This run uses the IHP SG13G2 PDK with a modified .lib file. The gates' delay, capacitance and power values were changed, so the results differ from those of the original IHP SG13G2. The other PDK files (.lef, .gds, wire RC) are unchanged.

$ cat config.mk
export PLATFORM = ihp-sg13g2
export DESIGN_NAME = digit_serial_adder
export DESIGN_NICKNAME = d
export VERILOG_FILES = /design/src/rtl/digit_serial_adder.sv
export SDC_FILE = /design/constraint.sdc
export NUM_CORES = 1
export LEC_CHECK = 0
export ABC_CLOCK_PERIOD_IN_PS = 2630
export BUFFER_PORTS_ARGS = -buffer_cell sg13g2_buf_2
export CAP_MARGIN = 20
export CORE_MARGIN = 20
export CORE_UTILIZATION = 50
export CTS_CLUSTER_SIZE = 7
export DETAILED_ROUTE_END_ITERATION = 7
export LIB_FILES = /design/modified/sg13g2_stdcell_typ_1p20V_25C.lib
export PLACE_DENSITY = 0.78
export SETUP_SLACK_MARGIN = 0.02
export SYNTH_ARGS = -nofsm -noshare
export SYNTH_HDL_FRONTEND = slang
export SYNTH_SLANG_ARGS = --single-unit
$ cat constraint.sdc
create_clock -name clk -period 2.63 [get_ports clk]
set_input_delay 0.526 -clock clk [delete_from_list [all_inputs] [get_ports clk]]
set_output_delay 0.526 -clock clk [all_outputs]
set_load 0.01 [all_outputs]
$ cat src/rtl/digit_serial_adder.sv
// Multi-cycle adder/subtractor: WIDTH-bit operands are consumed DIGIT bits per
// clock, LSB digit first, with one carry flop linking consecutive digits.
module digit_serial_adder #(
    parameter int WIDTH = 32,
    parameter int DIGIT = 4
) (
    input  logic             clk,
    input  logic             rst_n,
    input  logic             in_valid,
    output logic             in_ready,
    input  logic [WIDTH-1:0] a,
    input  logic [WIDTH-1:0] b,
    input  logic             cin,
    input  logic             sub,
    output logic             out_valid,
    input  logic             out_ready,
    output logic [WIDTH-1:0] sum,
    output logic             cout,
    output logic             ovf
);

    // Handshake: a transfer happens on a rising edge where valid && ready are
    // both high; in_ready is high only in IDLE, out_valid only in DONE.

    localparam int N  = WIDTH / DIGIT;
    localparam int CW = (N > 1) ? $clog2(N) : 1;

    generate
        if (WIDTH < 1 || DIGIT < 1 || DIGIT > WIDTH || (WIDTH % DIGIT) != 0) begin : g_bad_params
            $error("digit_serial_adder: need 1 <= DIGIT <= WIDTH and WIDTH %% DIGIT == 0");
        end
    endgenerate

    typedef enum logic [1:0] {IDLE, RUN, DONE} state_t;

    state_t           state;
    logic [WIDTH-1:0] a_sr;
    logic [WIDTH-1:0] b_sr;
    logic             carry;
    logic [CW-1:0]    cnt;

    logic [DIGIT:0]   dsum;
    logic             c_msb;
    logic [WIDTH-1:0] sum_next;

    always_comb begin
        dsum     = {1'b0, a_sr[DIGIT-1:0]} + {1'b0, b_sr[DIGIT-1:0]} + {{DIGIT{1'b0}}, carry};
        // Carry into the digit's top bit recovered from that bit's operands and result.
        c_msb    = a_sr[DIGIT-1] ^ b_sr[DIGIT-1] ^ dsum[DIGIT-1];
        sum_next = (sum >> DIGIT) | (WIDTH'(dsum[DIGIT-1:0]) << (WIDTH - DIGIT));
    end

    always_ff @(posedge clk or negedge rst_n) begin
        if (!rst_n) begin
            state     <= IDLE;
            in_ready  <= 1'b1;
            out_valid <= 1'b0;
            a_sr      <= '0;
            b_sr      <= '0;
            carry     <= 1'b0;
            cnt       <= '0;
            sum       <= '0;
            cout      <= 1'b0;
            ovf       <= 1'b0;
        end else begin
            case (state)
                IDLE: begin
                    if (in_valid && in_ready) begin
                        a_sr     <= a;
                        b_sr     <= sub ? ~b : b;
                        carry    <= sub ? 1'b1 : cin;
                        cnt      <= '0;
                        in_ready <= 1'b0;
                        state    <= RUN;
                    end
                end
                RUN: begin
                    a_sr  <= a_sr >> DIGIT;
                    b_sr  <= b_sr >> DIGIT;
                    sum   <= sum_next;
                    carry <= dsum[DIGIT];
                    cnt   <= cnt + 1'b1;
                    if (cnt == CW'(N - 1)) begin
                        cout      <= dsum[DIGIT];
                        ovf       <= dsum[DIGIT] ^ c_msb;
                        out_valid <= 1'b1;
                        state     <= DONE;
                    end
                end
                DONE: begin
                    if (out_valid && out_ready) begin
                        out_valid <= 1'b0;
                        in_ready  <= 1'b1;
                        state     <= IDLE;
                    end
                end
                default: begin
                    state     <= IDLE;
                    in_ready  <= 1'b1;
                    out_valid <= 1'b0;
                end
            endcase
        end
    end

endmodule

$ cat ihp-sg13g2_excerpts/config.mk
# Some lines of ihp-sg13g2/config.mk
# The design's config.mk overrides what is set with ?=.
export DONT_USE_CELLS += \
sg13g2_lgcp_1 \
sg13g2_sighold \
sg13g2_slgcp_1 \
sg13g2_dfrbp_2
export IO_PLACER_V ?= Metal2
export IO_PLACER_H ?= Metal3
export MIN_ROUTING_LAYER    ?= Metal2
export MAX_ROUTING_LAYER    ?= Metal5
$ cat ihp-sg13g2_excerpts/tech.lef
# Some lines of ihp-sg13g2/lef/sg13g2_tech.lef
LAYER Metal1
  TYPE ROUTING ;
  DIRECTION HORIZONTAL ;
  PITCH 0.42 ;
  WIDTH 0.16 ;
END Metal1
LAYER Metal2
  TYPE ROUTING ;
  DIRECTION VERTICAL ;
  PITCH 0.48 ;
  WIDTH 0.20 ;
END Metal2
LAYER Metal3
  TYPE ROUTING ;
  DIRECTION HORIZONTAL ;
  PITCH 0.42 ;
  WIDTH 0.20 ;
END Metal3
LAYER Metal4
  TYPE ROUTING ;
  DIRECTION VERTICAL ;
  PITCH 0.48 ;
  WIDTH 0.20 ;
END Metal4
LAYER Metal5
  TYPE ROUTING ;
  DIRECTION HORIZONTAL ;
  PITCH 0.42 ;
  WIDTH 0.20 ;
END Metal5
# Some lines of ihp-sg13g2/lef/sg13g2_stdcell.lef
SITE CoreSite
  CLASS CORE ;
  SIZE 0.48 BY 3.78 ;
END CoreSite
$ cat ihp-sg13g2_excerpts/setRC.tcl
# Some lines of ihp-sg13g2/setRC.tcl
# kohm/um and pF/um, for estimates until the routed wires are extracted.
set_layer_rc -layer Metal2 -resistance 2.53519E-03 -capacitance 1.69121E-04
set_layer_rc -layer Metal3 -resistance 1.54329E-03 -capacitance 1.82832E-04
set_layer_rc -layer Metal4 -resistance 6.31424E-04 -capacitance 1.66454E-04
set_layer_rc -layer Metal5 -resistance 6.84051E-04 -capacitance 8.57431E-05
set_wire_rc -signal -resistance 2.07259E-03 -capacitance 1.73072E-04
set_wire_rc -clock -resistance 2.48603E-03 -capacitance 1.44812E-04
$ cat ihp-sg13g2_excerpts/modified/cells.lib
/* Modified .lib (not the original IHP SG13G2 values) */
/* Excerpt of the modified library that the flow read. It holds, for a selection of cell families,
   the type with the most total area after synthesis of run 1. Some cells of the worst setup path
   after layout of run 1 are included. Delay tables are given for some arcs of that path, cut to the
   rows and columns near its slews and loads. Of an arc's conditions, only those that set its delay
   on the path are kept. Further tables are examples, with their first few index points only. Other
   cells, attributes and tables are omitted. */
/* /design/modified/sg13g2_stdcell_typ_1p20V_25C.lib (modified) */
library (sg13g2_stdcell_typ_1p20V_25C) {
  delay_model : table_lookup;
  capacitive_load_unit (1,pf);
  leakage_power_unit : "1pW";
  time_unit : "1ns";
  voltage_unit : "1V";
  nom_voltage : 1.2;
  power_lut_template (POWER_7x7ds1) {
    variable_1 : input_transition_time;
    variable_2 : total_output_net_capacitance;
  }
  lu_table_template (TIMING_DELAY_7x7ds1) {
    variable_1 : input_net_transition;
    variable_2 : total_output_net_capacitance;
  }
  power_lut_template (passive_POWER_7x1ds1) {
    variable_1 : input_transition_time;
  }
  cell (sg13g2_a21o_1) {
    area : 12.7008;
    pin (X) {
      direction : "output";
      function : "((A1*A2)+B1)";
      timing () {
        related_pin : "A2";
        timing_sense : positive_unate;
        timing_type : combinational;
        when : "!B1";
        cell_rise (TIMING_DELAY_7x7ds1) {
          index_1 ("0.0186, 0.0966");
          index_2 ("0.039, 0.0648");
          values ( \
            "0.173289, 0.23582", \
            "0.202557, 0.265153" \
          );
        }
      }
    }
    pin (A1) {
      direction : "input";
      capacitance : 0.00369591;
    }
    pin (A2) {
      direction : "input";
      capacitance : 0.00381798;
    }
    pin (B1) {
      direction : "input";
      capacitance : 0.00357902;
    }
  }
  cell (sg13g2_a21oi_1) {
    area : 9.072;
    cell_leakage_power : 105.319;
    pin (Y) {
      direction : "output";
      function : "!((A1*A2)+B1)";
      internal_power () {
        related_pin : "B1";
        rise_power (POWER_7x7ds1) {
          index_1 ("0.0186, 0.0966, 0.174");
          index_2 ("0.001, 0.0234, 0.039");
          values ( \
            "0.00343946, 0.0041257, 0.0040624", \
            "0.00334829, 0.00374402, 0.00381768", \
            "0.00358447, 0.00362661, 0.00371787" \
          );
        }
      }
    }
    pin (A1) {
      direction : "input";
      capacitance : 0.00409893;
    }
    pin (A2) {
      direction : "input";
      capacitance : 0.00414731;
    }
    pin (B1) {
      direction : "input";
      capacitance : 0.00391447;
    }
  }
  cell (sg13g2_and2_1) {
    area : 9.072;
    cell_leakage_power : 130.73;
    pin (X) {
      direction : "output";
      function : "(A*B)";
      timing () {
        related_pin : "A";
        timing_sense : positive_unate;
        timing_type : combinational;
        cell_rise (TIMING_DELAY_7x7ds1) {
          index_1 ("0.0186, 0.0966, 0.174");
          index_2 ("0.001, 0.0234");
          values ( \
            "0.0875127, 0.178308", \
            "0.130003, 0.222083", \
            "0.157887, 0.251057" \
          );
        }
      }
    }
    pin (A) {
      direction : "input";
      capacitance : 0.00254256;
    }
    pin (B) {
      direction : "input";
      capacitance : 0.00253612;
    }
  }
  cell (sg13g2_buf_1) {
    area : 7.2576;
    cell_leakage_power : 92.6663;
    pin (X) {
      direction : "output";
      function : "A";
      timing () {
        related_pin : "A";
        timing_sense : positive_unate;
        timing_type : combinational;
        cell_rise (TIMING_DELAY_7x7ds1) {
          index_1 ("0.0186, 0.0966, 0.174");
          index_2 ("0.0234, 0.039, 0.0648, 0.108");
          values ( \
            "0.08418, 0.11599, 0.168498, 0.256207", \
            "0.108936, 0.140799, 0.193224, 0.281068", \
            "0.124669, 0.15647, 0.208984, 0.29671" \
          );
        }
      }
    }
    pin (A) {
      direction : "input";
      capacitance : 0.00224076;
    }
  }
  cell (sg13g2_buf_2) {
    area : 9.072;
    pin (X) {
      direction : "output";
      function : "A";
      timing () {
        related_pin : "A";
        timing_sense : positive_unate;
        timing_type : combinational;
        cell_fall (TIMING_DELAY_7x7ds1) {
          index_1 ("0.0186, 0.0966");
          index_2 ("0.001, 0.0468");
          values ( \
            "0.0445648, 0.0894746", \
            "0.07105, 0.116909" \
          );
        }
      }
    }
    pin (A) {
      direction : "input";
      capacitance : 0.00259307;
    }
  }
  cell (sg13g2_dfrbpq_1) {
    area : 48.9888;
    cell_leakage_power : 413.518;
    pin (Q) {
      direction : "output";
      function : "IQ";
      timing () {
        related_pin : "CLK";
        timing_sense : non_unate;
        timing_type : rising_edge;
        cell_rise (TIMING_DELAY_7x7ds1) {
          index_1 ("0.0186, 0.0966, 0.174");
          index_2 ("0.001, 0.0234");
          values ( \
            "0.115671, 0.163951", \
            "0.143473, 0.192179", \
            "0.162468, 0.211085" \
          );
        }
      }
    }
    pin (CLK) {
      direction : "input";
      capacitance : 0.0034621;
      internal_power () {
        rise_power (passive_POWER_7x1ds1) {
          index_1 ("0.0186, 0.0966, 0.174");
          values ( \
            "0.010384, 0.0100209, 0.0100457" \
          );
        }
      }
    }
    pin (D) {
      direction : "input";
      capacitance : 0.00177452;
    }
    pin (RESET_B) {
      direction : "input";
      capacitance : 0.00635832;
    }
    ff (IQ,IQN) {
      clear : "RESET_B'";
      clocked_on : "CLK";
      next_state : "D";
    }
  }
  cell (sg13g2_inv_1) {
    area : 5.4432;
    cell_leakage_power : 35.2818;
    pin (Y) {
      direction : "output";
      function : "!(A)";
      timing () {
        related_pin : "A";
        timing_sense : negative_unate;
        timing_type : combinational;
        cell_rise (TIMING_DELAY_7x7ds1) {
          index_1 ("0.0186, 0.0966");
          index_2 ("0.001, 0.0234, 0.039");
          values ( \
            "0.0164518, 0.0679175, 0.10251", \
            "0.0318667, 0.101903, 0.137874" \
          );
        }
      }
    }
    pin (A) {
      direction : "input";
      capacitance : 0.00329757;
    }
  }
  cell (sg13g2_mux2_1) {
    area : 18.144;
    cell_leakage_power : 145.34;
    pin (X) {
      direction : "output";
      function : "(!S*A0)+(S*A1)";
      timing () {
        related_pin : "A0";
        timing_sense : positive_unate;
        timing_type : combinational;
        cell_rise (TIMING_DELAY_7x7ds1) {
          index_1 ("0.0186, 0.0966");
          index_2 ("0.001, 0.0234");
          values ( \
            "0.0886492, 0.167891", \
            "0.128499, 0.208114" \
          );
        }
      }
      internal_power () {
        related_pin : "S";
        rise_power (POWER_7x7ds1) {
          index_1 ("0.0186, 0.0966");
          index_2 ("0.001, 0.0234, 0.039");
          values ( \
            "0.00962138, 0.0100248, 0.010054", \
            "0.00952456, 0.00990753, 0.00996944" \
          );
        }
      }
    }
    pin (A0) {
      direction : "input";
      capacitance : 0.0035313;
    }
    pin (A1) {
      direction : "input";
      capacitance : 0.00366345;
    }
    pin (S) {
      direction : "input";
      capacitance : 0.00641389;
    }
  }
  cell (sg13g2_nand2_1) {
    area : 7.2576;
    cell_leakage_power : 85.3079;
    pin (Y) {
      direction : "output";
      function : "!(A*B)";
      timing () {
        related_pin : "B";
        timing_sense : negative_unate;
        timing_type : combinational;
        cell_fall (TIMING_DELAY_7x7ds1) {
          index_1 ("0.0966, 0.174, 0.3294");
          index_2 ("0.001, 0.0234, 0.039");
          values ( \
            "0.0507402, 0.140301, 0.195099", \
            "0.0628755, 0.166905, 0.224402", \
            "0.0784831, 0.210448, 0.27514" \
          );
        }
      }
    }
    pin (A) {
      direction : "input";
      capacitance : 0.00406916;
    }
    pin (B) {
      direction : "input";
      capacitance : 0.00419915;
    }
  }
  cell (sg13g2_nand2b_1) {
    area : 9.072;
    pin (Y) {
      direction : "output";
      function : "!(!A_N*B)";
      timing () {
        related_pin : "B";
        timing_sense : negative_unate;
        timing_type : combinational;
        cell_rise (TIMING_DELAY_7x7ds1) {
          index_1 ("0.0186, 0.0966");
          index_2 ("0.001, 0.0234, 0.039");
          values ( \
            "0.0222332, 0.0769141, 0.113824", \
            "0.0444883, 0.113754, 0.151581" \
          );
        }
      }
    }
    pin (A_N) {
      direction : "input";
      capacitance : 0.00316147;
    }
    pin (B) {
      direction : "input";
      capacitance : 0.00426577;
    }
  }
  cell (sg13g2_nor2_1) {
    area : 7.2576;
    cell_leakage_power : 79.6066;
    pin (Y) {
      direction : "output";
      function : "!(A+B)";
      timing () {
        related_pin : "A";
        timing_sense : negative_unate;
        timing_type : combinational;
        cell_rise (TIMING_DELAY_7x7ds1) {
          index_1 ("0.0186, 0.0966");
          index_2 ("0.001, 0.0234");
          values ( \
            "0.0369142, 0.152167", \
            "0.0577373, 0.179555" \
          );
        }
      }
    }
    pin (A) {
      direction : "input";
      capacitance : 0.00337515;
    }
    pin (B) {
      direction : "input";
      capacitance : 0.00324016;
    }
  }
  cell (sg13g2_o21ai_1) {
    area : 9.072;
    cell_leakage_power : 97.5128;
    pin (Y) {
      direction : "output";
      function : "!((A1+A2)*B1)";
      timing () {
        related_pin : "B1";
        timing_sense : negative_unate;
        timing_type : combinational;
        when : "(!A1 * A2)";
        cell_rise (TIMING_DELAY_7x7ds1) {
          index_1 ("0.0186, 0.0966, 0.174");
          index_2 ("0.001, 0.0234, 0.039");
          values ( \
            "0.0256871, 0.101786, 0.153028", \
            "0.0489922, 0.144311, 0.196667", \
            "0.0612621, 0.179781, 0.236426" \
          );
        }
      }
    }
    pin (A1) {
      direction : "input";
      capacitance : 0.00488875;
    }
    pin (A2) {
      direction : "input";
      capacitance : 0.00484387;
    }
    pin (B1) {
      direction : "input";
      capacitance : 0.00465396;
    }
  }
  cell (sg13g2_or2_1) {
    area : 9.072;
    cell_leakage_power : 72.3838;
    pin (X) {
      direction : "output";
      function : "(A+B)";
      timing () {
        related_pin : "A";
        timing_sense : positive_unate;
        timing_type : combinational;
        cell_rise (TIMING_DELAY_7x7ds1) {
          index_1 ("0.0186, 0.0966");
          index_2 ("0.001, 0.0234, 0.039");
          values ( \
            "0.0462207, 0.10032, 0.135935", \
            "0.0766949, 0.131223, 0.166881" \
          );
        }
      }
    }
    pin (A) {
      direction : "input";
      capacitance : 0.00320937;
    }
    pin (B) {
      direction : "input";
      capacitance : 0.00298626;
    }
  }
  cell (sg13g2_xnor2_1) {
    area : 14.5152;
    cell_leakage_power : 144.128;
    pin (Y) {
      direction : "output";
      function : "!(A^B)";
      timing () {
        related_pin : "A";
        timing_sense : non_unate;
        timing_type : combinational;
        cell_rise (TIMING_DELAY_7x7ds1) {
          index_1 ("0.0186, 0.0966");
          index_2 ("0.001, 0.0234, 0.039");
          values ( \
            "0.0446048, 0.15286, 0.226605", \
            "0.067189, 0.179238, 0.253281" \
          );
        }
      }
    }
    pin (A) {
      direction : "input";
      capacitance : 0.0062964;
    }
    pin (B) {
      direction : "input";
      capacitance : 0.00569891;
    }
  }
}
(results with the modified .lib)
# The excerpt's cells in the synthesized netlist of run 1
[synth_cell_usage]
columns = ["cell_type", "count", "total_area_um2"]
rows = [
  ["dfrbpq_1", 106, 5192.8],
  ["a21oi_1", 89, 807.4],
  ["mux2_1", 28, 508.0],
  ["xnor2_1", 31, 450.0],
  ["a21o_1", 32, 406.4],
  ["o21ai_1", 39, 353.8],
  ["and2_1", 29, 263.1],
  ["nand2_1", 36, 261.3],
  ["buf_1", 21, 152.4],
  ["buf_2", 15, 136.1],
  ["inv_1", 16, 87.1],
  ["nor2_1", 9, 65.3],
  ["or2_1", 7, 63.5],
  ["nand2b_1", 4, 36.3],
  ["other types (14)", 42, 589.3],
  ["total", 504, 9372.8],
]

# Slew, load and delay along the final worst setup path of run 1
# With extracted wires. A load is pins plus wire; the timer also models wire resistance, so a delay can differ from the table's value at that load.
[layout_launch]
path_kind = "input port to flip-flop"
input_arrival_ns = 0.5260
[layout_arcs]
columns = ["cell_type", "arc", "edge_in_out", "input_wire_delay_ns", "input_slew_ns", "fanout", "load_pF", "arc_delay_ns"]
rows = [
  ["buf_2", "A->X", "fall->fall", 0.0001, 0.0003, 2, 0.0111, 0.0482],
  ["nand2b_1", "B->Y", "fall->rise", 0.0001, 0.0210, 3, 0.0134, 0.0533],
  ["a21o_1", "A2->X", "rise->rise", 0.0001, 0.0562, 8, 0.0418, 0.1941],
  ["buf_1", "A->X", "rise->rise", 0.0003, 0.1537, 8, 0.0407, 0.1555],
  ["buf_1", "A->X", "rise->rise", 0.0005, 0.1249, 8, 0.0430, 0.1543],
  ["buf_1", "A->X", "rise->rise", 0.0003, 0.1317, 7, 0.0383, 0.1462],
  ["nand2_1", "B->Y", "rise->fall", 0.0001, 0.1178, 1, 0.0061, 0.0754],
  ["o21ai_1", "B1->Y", "fall->rise", 0.0000, 0.0524, 1, 0.0048, 0.0502],
]
[layout_capture]
t_arrival_ns = 1.4047
required_time_ns = 2.7649
path_slack_ns = 1.3602

(results with the modified .lib)
==> results of run 1 <==
[critical path, cell delays in order]
cell      delay [ps]
buf_2             50
nand2b_1          50
a21o_1           190
buf_1            160
buf_1            150
buf_1            150
nand2_1           80
o21ai_1           50
[path summary, 6_finish.rpt]
check	from	to
worst min-delay path	out_valid	out_valid
worst min register to register	out_valid	out_valid
min in group asynchronous	rst_n	a_sr[21]
worst max register to register	state[1]	b_sr[18]
max in group asynchronous	rst_n	b_sr[1]
worst max-delay path	in_valid	a_sr[1]
[cells in the final DEF (no fill, tap or decap)]
cell type | netlist | routed
a21o_1 | 32 | 32
a21oi_1 | 89 | 89
a21oi_2 | 1 | 1
a221oi_1 | 3 | 3
a22oi_1 | 10 | 10
and2_1 | 29 | 29
and2_2 | 1 | 1
buf_1 | 21 | 62
buf_2 | 15 | 105
buf_4 | 5 | 7
buf_8 | 3 | 16
dfrbpq_1 | 106 | 106
inv_1 | 16 | 16
mux2_1 | 28 | 28
nand2_1 | 36 | 36
nand2b_1 | 4 | 4
nand3_1 | 4 | 4
nand4_1 | 1 | 1
nor2_1 | 9 | 9
nor2b_1 | 2 | 2
nor3_2 | 1 | 1
nor4_1 | 1 | 1
o21ai_1 | 39 | 39
or2_1 | 7 | 7
or4_1 | 1 | 1
xnor2_1 | 31 | 31
xor2_1 | 8 | 8
[power groups by stage]
stage | Sequential (uW) | Clock (uW) | Combinational (uW)
global route | 3360 | 1160 | 2150
CTS | 3310 | 1100 | 1970
finish | 3300 | 1090 | 1960
detailed placement | 3320 | 0 | 1960
global placement | 3290 | 0 | 1910
floorplan | 3230 | 0 | 1590
[routing by layer]
metal   routed length, um  vias up  global-route usage [%]
Metal5                  0        -                       0
Metal4                291        0                  0.0438
Metal3               6990       59                    11.0
Metal2               9680     1734                    20.4
Metal1                  -     2093                       -
[through the flow]
| stage | area, um2 | total power [uW] | hold slack, ps | instances | utilization [%] |
|---|---|---|---|---|---|
| finish | 10800 | 6360 | 229 | 649 | 59.8 |
| global route | 10800 | 6670 | 241 | 649 | 59.8 |
| CTS | 10800 | 6390 | 229 | 649 | 59.8 |
| detailed placement | 10300 | 5290 | 223 | 626 | 57.1 |
| global placement | 10300 | 5200 | 220 | 626 | 57.1 |
| floorplan | 9370 | 4820 | 210 | 504 | - |
[state kept, by name, summed over array words and instances (netlist names)]
signal and cells:
a_sr 32, ovf 1, b_sr 32, state 2, out_valid 1, cnt 3
cout 1, sum 32, in_ready 1, carry 1
[logic make-up (layout without fill, tap and decap cells)]
family,Yosys count,in the layout,share of synthesized area (%)
AOI/OAI and AO/OA,174,174,18.5
DFF,106,106,55.4
and+or+nand+nor,96,96,8.61
buffers and inverters,61,206,6.02
xor gates and xnor gates,39,39,6.04
muxes,28,28,5.42
[area by class of cell]
class                   count  area, um2  share of cell area (%)
clock buffers              23        479                    4.44
inverters                  16       87.1                   0.808
multi-input cells         337       3620                    33.6
flip-flops and latches    106       5190                    48.2
repair buffers            167       1400                    13.0
==> flow_summary.ini, run 1 <==
[synth]
ys.flop_type = dfrbpq_1
yosysUniqueCellTypes = 28
synth.net_count = 574
synth_largest_area_cell = dfrbpq_1
syn_avg_cell_area_um2 = 18.6
yosys.area.top_type_share_pct = 55.4
synth.most_common_cell = dfrbpq_1
yosys-top-cells-count = dfrbpq_1, a21oi_1, o21ai_1
postSynthCellCount = 504
synth.yosys.seq_area_share_pct = 55.4
ys_ff_latch = 106
synth_area_leaders = dfrbpq_1, a21oi_1, mux2_1, xnor2_1, a21o_1
yosys_warnings = 1
syn_area_um2 = 9370

[timing]
max_slew_margin_pct = 90.9
setup_tns_ps = 0
setup_slack_ps = 1360
finalMaxSlewViolations = 0
min_period_over_period_pct = 48.3
clock_skew_ps = 3.29
period_minus_slack_ps = 1270
fmax_ghz = 0.788
final-hold-violation-count = 0
drv_fanout = 1
finalSetupViolations = 0
rsz0062_at_grt = false
worstMarginPinSlew_ps = 228

[cells_and_area]
nets = 715
layout-drive-gt1-share_pct = 20.2
n_fill_cell = 958
diodes = 0
area_delta_synth_final_pct = 15.0

[worst_setup_path]
required_ps = 2760
worstRegToRegCells = 7
end_kind = flip-flop
arrival_ps = 1400
r2r_slack_ps = 1500
startpoint_type = input port
crit_type = in -> reg
cp_max_fo = 8

[floorplanning]
initial_core_util_pct = 52.0
tapcell.inserted = 0
rows = 35
fp.dieH_um = 177
boundaryPins = 106
coreArea_um2 = 18000
die_area_um2 = 31300
die_w_um = 177

[route]
wl_per_cell_um = 26.1
drtIter0Drc = 242
ant_nets = 0
route.detailed.drc = 0
num_vias = 3886
vias_per_cell = 5.99
wirelength_um = 17000
firstDrtPassIters = 4

[global_route]
antenna_found_initial = 0
grt_pass1_wl_um = 27200
grt_max_degree = 17
track_usage_pct = 7.57
grt_pass1_vias = 4148
grt-ovfl-total = 0

[hold_path]
whs_path_depth = 2
min_path_type = reg -> reg

[placement]
post-place-ws_ps = 1140
hpwlAfterDp_um = 13600
port_buffers = 105
gp_congestion = 0.521

[flow_run]
maxCapViolations = 0

[power]
p_int_uw = 4590
combPwrFrac_pct = 30.8
p_switching_uw = 1770
p_seq_share_pct = 51.9
ir_drop_mv = 4.25
pwr-share-clk_pct = 17.2
power_density_nw_per_um2 = 590
switching_share_pct = 27.8
leakage_uw = 0.472

[clocking]
cts_setup_buffers = 0
clk_latency_ps = 240
max-clock-path-buffers = 2
root_buffer = buf_4
cts.hold.buffers_added = 0
numCtsBuffers = 17
path_clk_slew_ps = 30
h-tree-depth = 4
cts_tree = built
ctsResizeCount = 0
cts_sinks = 106

[run_status]
violations = max-fanout violations
status = complete, but fails checks
Note: power is estimated with default switching activity, not from simulation.
==> run 2, diff against run 1 <==
ABC_CLOCK_PERIOD_IN_PS = 1300   (was 2630)
clock period = 1.3 ns   (was 2.63 ns; I/O delays follow)
(results with the modified .lib)
==> run 2 against run 1 <==
Net effect:
- non-clock buffer count increased by 13
- critical endpoint is now b_sr[16]
- routed wire length about the same
- the flow still finishes with violations (max-fanout violations)
- die area unchanged
- critical path depth decreased by 2
- clock-buffer cell count unchanged
- sequential power increased by 100%
- global-route usage about the same
- via count increased by 2.2%
==> flow_summary.ini, run 2 (synthesis results as in run 1) <==
[worst_setup_path]
crit_type = reg -> reg
startpoint_type = flip-flop
required_ps = 1450
end_kind = flip-flop
cpPeakStageDelay_ps = 200
arrival_ps = 1170
timing.rr.start = state[1]
slowest_stage = dfrbpq_1
crit_chain = nand2b_1 > buf_2 > buf_1 > buf_1 > a21oi_1 > a21o_1
worstSetupStartpoint = state[1]
crit_path_frequent_cell = buf_1
cp_max_fo = 8

[timing]
worstMarginPinSlew_ps = 233
rsz0062_at_grt = false
min_period_over_period_pct = 78.9
clock_skew_ps = 4.10
setup_tns_ps = 0
max_slew_margin_pct = 90.7
finalMaxSlewViolations = 0
drv_fanout = 1
finalSetupViolations = 0
setup_slack_ps = 274
period_minus_slack_ps = 1030
fmax_ghz = 0.974
final-hold-violation-count = 0

[global_route]
track_usage_pct = 7.57
grt_pass1_vias = 4246
grtUsagemetal4_pct = 0
grt.metal2_usage_pct = 20.0
grt_busiest_layer = Metal2
grt-ovfl-total = 0
grt_pass1_wl_um = 27500
metal3_usage_pct = 11.3
antenna_found_initial = 0
grt_max_degree = 17

[route]
firstDrtPassIters = 4
wl_per_cell_um = 25.6
num_vias = 3973
wirelength_um = 17000
route.detailed.drc = 0
drtIter0Drc = 201
vias_per_cell = 6.00
ant_nets = 0

[placement]
post-place-ws_ps = 269
port_buffers = 105
hpwlAfterDp_um = 13600
gp_congestion = 0.531

[clocking]
cts_tree = built
h-tree-depth = 4
cts.hold.buffers_added = 0
ctsResizeCount = 0
numCtsBuffers = 17
max-clock-path-buffers = 2
root_buffer = buf_4
cts_setup_buffers = 0
path_clk_slew_ps = 30
clk_latency_ps = 230
cts_sinks = 106

[power]
power_density_nw_per_um2 = 1190
ir_drop_mv = 8.34
leakage_uw = 0.468

[cells_and_area]
layout_common_cells = buf_2, dfrbpq_1, a21oi_1
layout-drive-gt1-share_pct = 21.9
n_fill_cell = 922
area_delta_synth_final_pct = 16.7
biggestRegsByFlops = a_sr x32, b_sr x32, sum x32
diodes = 0
nets = 728
final_common_cell = buf_2

[floorplanning]
tapcell.inserted = 0
coreArea_um2 = 18000
boundaryPins = 106
initial_core_util_pct = 52.0
rows = 35
fp.dieH_um = 177
die_w_um = 177
die_area_um2 = 31300

[flow_run]
maxCapViolations = 0

[hold_path]
hp-start = a[28]
min_path_type = in -> reg

[run_status]
violations = max-fanout violations
status = complete, but fails checks
[run 2: cell types whose count changed in the layout (fill, tap and decap cells not counted), sizes merged]
cell  before  now
buf      190  203
[run 2: final timing paths]
kind,to,depth (start not counted),slack (ps)
max,b_sr[16],6,270
min,a_sr[28],3,170
max reg2reg,b_sr[16],6,270
min reg2reg,a_sr[11],2,230
max in group asynchronous,b_sr[22],3,720
min in group asynchronous,cnt[1],2,300
[run 2: report_power, final]
| part | internal [uW] | switching, uW | total, uW |
|---|---|---|---|
| logic | 2040 | 2050 | 4090 |
| registers | 5980 | 687 | 6660 |
| clock network | 1350 | 867 | 2220 |
| total | 9360 | 3600 | 13000 |
[run 2: per-layer routing]
metal   part of all wire, %  wire, um
Metal2                   55      9290
Metal3                   43      7280
Metal4                  2.4       413
Metal5                    0         0
[run 2: critical path, delay by kind of cell (launching register included)]
kind / cells / cell delay (ps)
buf+inv: 3 / 400
flops: 1 / 200
compound gates: 2 / 180
simple gates: 1 / 170
[run 2: cell type report]
class / count / area (um2) / area share, %
clock buffers: 23 / 479 / 4.38
inverters: 16 / 87.1 / 0.796
multi-input cells: 337 / 3620 / 33.1
flip-flops and latches: 106 / 5190 / 47.5
repair buffers: 180 / 1560 / 14.3
[run 2: stage by stage]
step	total power, uW	std cells	hold WS, ps	utilization, %	cell area [um2]
after CTS	13000	662	158	60.6	10900
after detailed placement	10800	639	226	58.0	10500
after global placement	10600	639	218	58.0	10500
after floorplan	9740	504	210	-	9370
after global routing	13600	662	149	60.6	10900
final	13000	662	171	60.6	10900
==> run 3, diff against run 2 <==
ABC_AREA = 1   (was unset)
ABC_CLOCK_PERIOD_IN_PS = 1000   (was 1300)
clock period = 1 ns   (was 1.3 ns; I/O delays follow)
(results with the modified .lib)
==> run 3 against run 2 <==
Net effect:
- the flow still finishes with violations (max-fanout violations)
- die area did not move
- final cell count rose by 13%
- clock power grew 30%
- synthesized cell count rose by 13%
- utilization increased by 1.1 points
- sequential power grew 33%
- non-clock buffer count increased by 10
- register-to-register slack got worse by 180 ps
==> flow_summary.ini, run 3 <==
[worst_setup_path]
cpPeakStageDelay_ps = 140
crit_type = reg -> reg
critPathBufInv = 5
slowest_stage = dfrbpq_1
cp_max_fo = 7
crit_path_frequent_cell = buf_1
timing.rr.start = state[0]
end_kind = flip-flop
crit_chain = inv_1 > nor2_2 > buf_1 > buf_1 > buf_1 > buf_2 > o21ai_1 > o21ai_1
required_ps = 1140
cp_top_family = buffers and inverters
startpoint_type = flip-flop
reg2reg_to = b_sr[12]
arrival_ps = 1040
worstRegToRegCells = 8
r2r_slack_ps = 100

[global_route]
grt_max_degree = 17
metal3_usage_pct = 11.7
track_usage_pct = 7.76
grt_busiest_layer = Metal2
antenna_found_initial = 0
grtUsagemetal4_pct = 0.146
grt-ovfl-total = 0
grt.metal2_usage_pct = 20.2
grt_pass1_vias = 4421
grt_pass1_wl_um = 27900

[clocking]
cts_tree = built
cts_sinks = 106
clk_latency_ps = 240
numCtsBuffers = 17
path_clk_slew_ps = 30
max-clock-path-buffers = 2
cts.hold.buffers_added = 0
h-tree-depth = 4
root_buffer = buf_4

[floorplanning]
tapcell.inserted = 0
die_w_um = 177
boundaryPins = 106
fp.dieH_um = 177
die_area_um2 = 31300
rows = 35
coreArea_um2 = 18000
initial_core_util_pct = 52.0

[route]
ant_nets = 0
num_vias = 4216
drtIter0Drc = 145
vias_per_cell = 5.64
wl_per_cell_um = 23.7
wirelength_um = 17700
firstDrtPassIters = 4
route.detailed.drc = 0

[synth]
synth_largest_area_cell = dfrbpq_1
synth.net_count = 642
ys_ff_latch = 106
ys.flop_type = dfrbpq_1
synth.most_common_cell = o21ai_1
yosys.area.top_type_share_pct = 55.4
yosysUniqueCellTypes = 29
yosys_warnings = 1
postSynthCellCount = 572
syn_avg_cell_area_um2 = 16.4
synth.yosys.seq_area_share_pct = 55.4
synth_area_leaders = dfrbpq_1, o21ai_1, nand2_1, xor2_1, a21oi_1
yosys-top-cells-count = o21ai_1, dfrbpq_1, nand2_1
syn_area_um2 = 9370

[placement]
gp_congestion = 0.525
hpwlAfterDp_um = 14100
dp_cells = 722
post-place-ws_ps = 19.1
port_buffers = 105
placed_area_um2 = 10600

[timing]
finalMaxSlewViolations = 0
fmax_ghz = 1.11
min_period_over_period_pct = 90.5
period_minus_slack_ps = 905
worstMarginPinSlew_ps = 199
finalSetupViolations = 0
rsz0062_at_grt = true
setup_tns_ps = 0
setup_slack_ps = 95.2
max_slew_margin_pct = 92.1
final-hold-violation-count = 0
clock_skew_ps = 3.63
drv_fanout = 1

[run_status]
violations = max-fanout violations
status = complete, but fails checks

[flow_run]
maxCapViolations = 0

[cells_and_area]
nets = 813
biggestRegsByFlops = a_sr x32, b_sr x32, sum x32
diodes = 0
layout-drive-gt1-share_pct = 23.3
layout_common_cells = buf_2, o21ai_1, dfrbpq_1
finish.utilization_pct = 61.7
area_delta_synth_final_pct = 18.8
fin_cells = 747
final_common_cell = buf_2
final_cell_area_um2 = 11100

[hold_path]
hp-start = a[29]
whs_path_depth = 3
min_to = a_sr[29]
min_path_type = in -> reg

[power]
ir_drop_mv = 25.7
power_density_nw_per_um2 = 1720
leakage_uw = 0.450
## run 3: changes by cell type in the layout (fill, tap and decap cells not counted), sizes merged, moves of 8 or more
| cell | change |
|---|---|
| o21ai | +73 |
| inv | +51 |
| nand2 | +49 |
| a21oi | -37 |
| and2 | -30 |
| xnor2 | -30 |
| xor2 | +27 |
| mux2 | -26 |
| nor2 | +26 |
| a21o | -12 |
| buf | +10 |
| a22oi | -8 |
## run 3: logic make-up after synthesis
family | synth area share (%)
AO/OA/AOI/OAI | 19.1
AND/OR/NAND/NOR | 11.3
flip-flops | 55.4
buffers and inverters | 8.23
XOR/XNOR | 5.57
multiplexers | 0.387
## run 3: power by group
part / switching, uW / internal, uW / total (uW)
clock network: 1130 / 1760 / 2880
logic: 4280 / 3110 / 7390
registers: 729 / 8100 / 8830
total: 6140 / 13000 / 19100
## run 3: through the flow
step                      power [uW]  hold slack (ps)
after floorplan                14000              222
after global placement         15900              228
after detailed placement       16200              235
after CTS                      19100             92.6
after global routing           20200             84.5
final                          19100              104
## run 3: worst max-delay path by stage
| stage | cells past startpoint | start | end | slack (ps) |
|---|---|---|---|---|
| 2_1_floorplan | 5 | sub | b_sr[10] | 220 |
| 5_1_grt | 7 | state[0] | sum[5] | 10 |
| 3_5_place_dp | 9 | in_valid | a_sr[26] | 20 |
| 6_report | 8 | state[0] | b_sr[12] | 100 |
| 4_1_cts | 8 | state[1] | a_sr[26] | 70 |
| 3_3_place_gp | 9 | in_valid | a_sr[25] | 60 |
## run 3: cell type report
cell class,instances,area (um2)
repair buffers,190,1640
multi-input cells,361,3420
flip-flops and latches,106,5190
fillers,952,6900
inverters,67,394
clock buffers,23,479
## run 3: routing by layer
metal / routed length [um] / vias to the layer above / part of all wire, %
Metal5: 24 / - / 0.14
Metal4: 387 / 6 / 2.2
Metal3: 7560 / 83 / 43
Metal2: 9760 / 1850 / 55
Metal1: - / 2277 / -
## run 3: tightest hold or removal path, delay by kind of cell
family	cells	cell delay, ps
buffers and inverters	1	40
AO/OA/AOI/OAI	1	40
AND/OR/NAND/NOR	1	30
## run 3: what timing repair did
action | in CTS | in global routing
gates resized for setup | 0 | 9
setup endpoints to repair | 0 | 24
setup buffers | 0 | 2
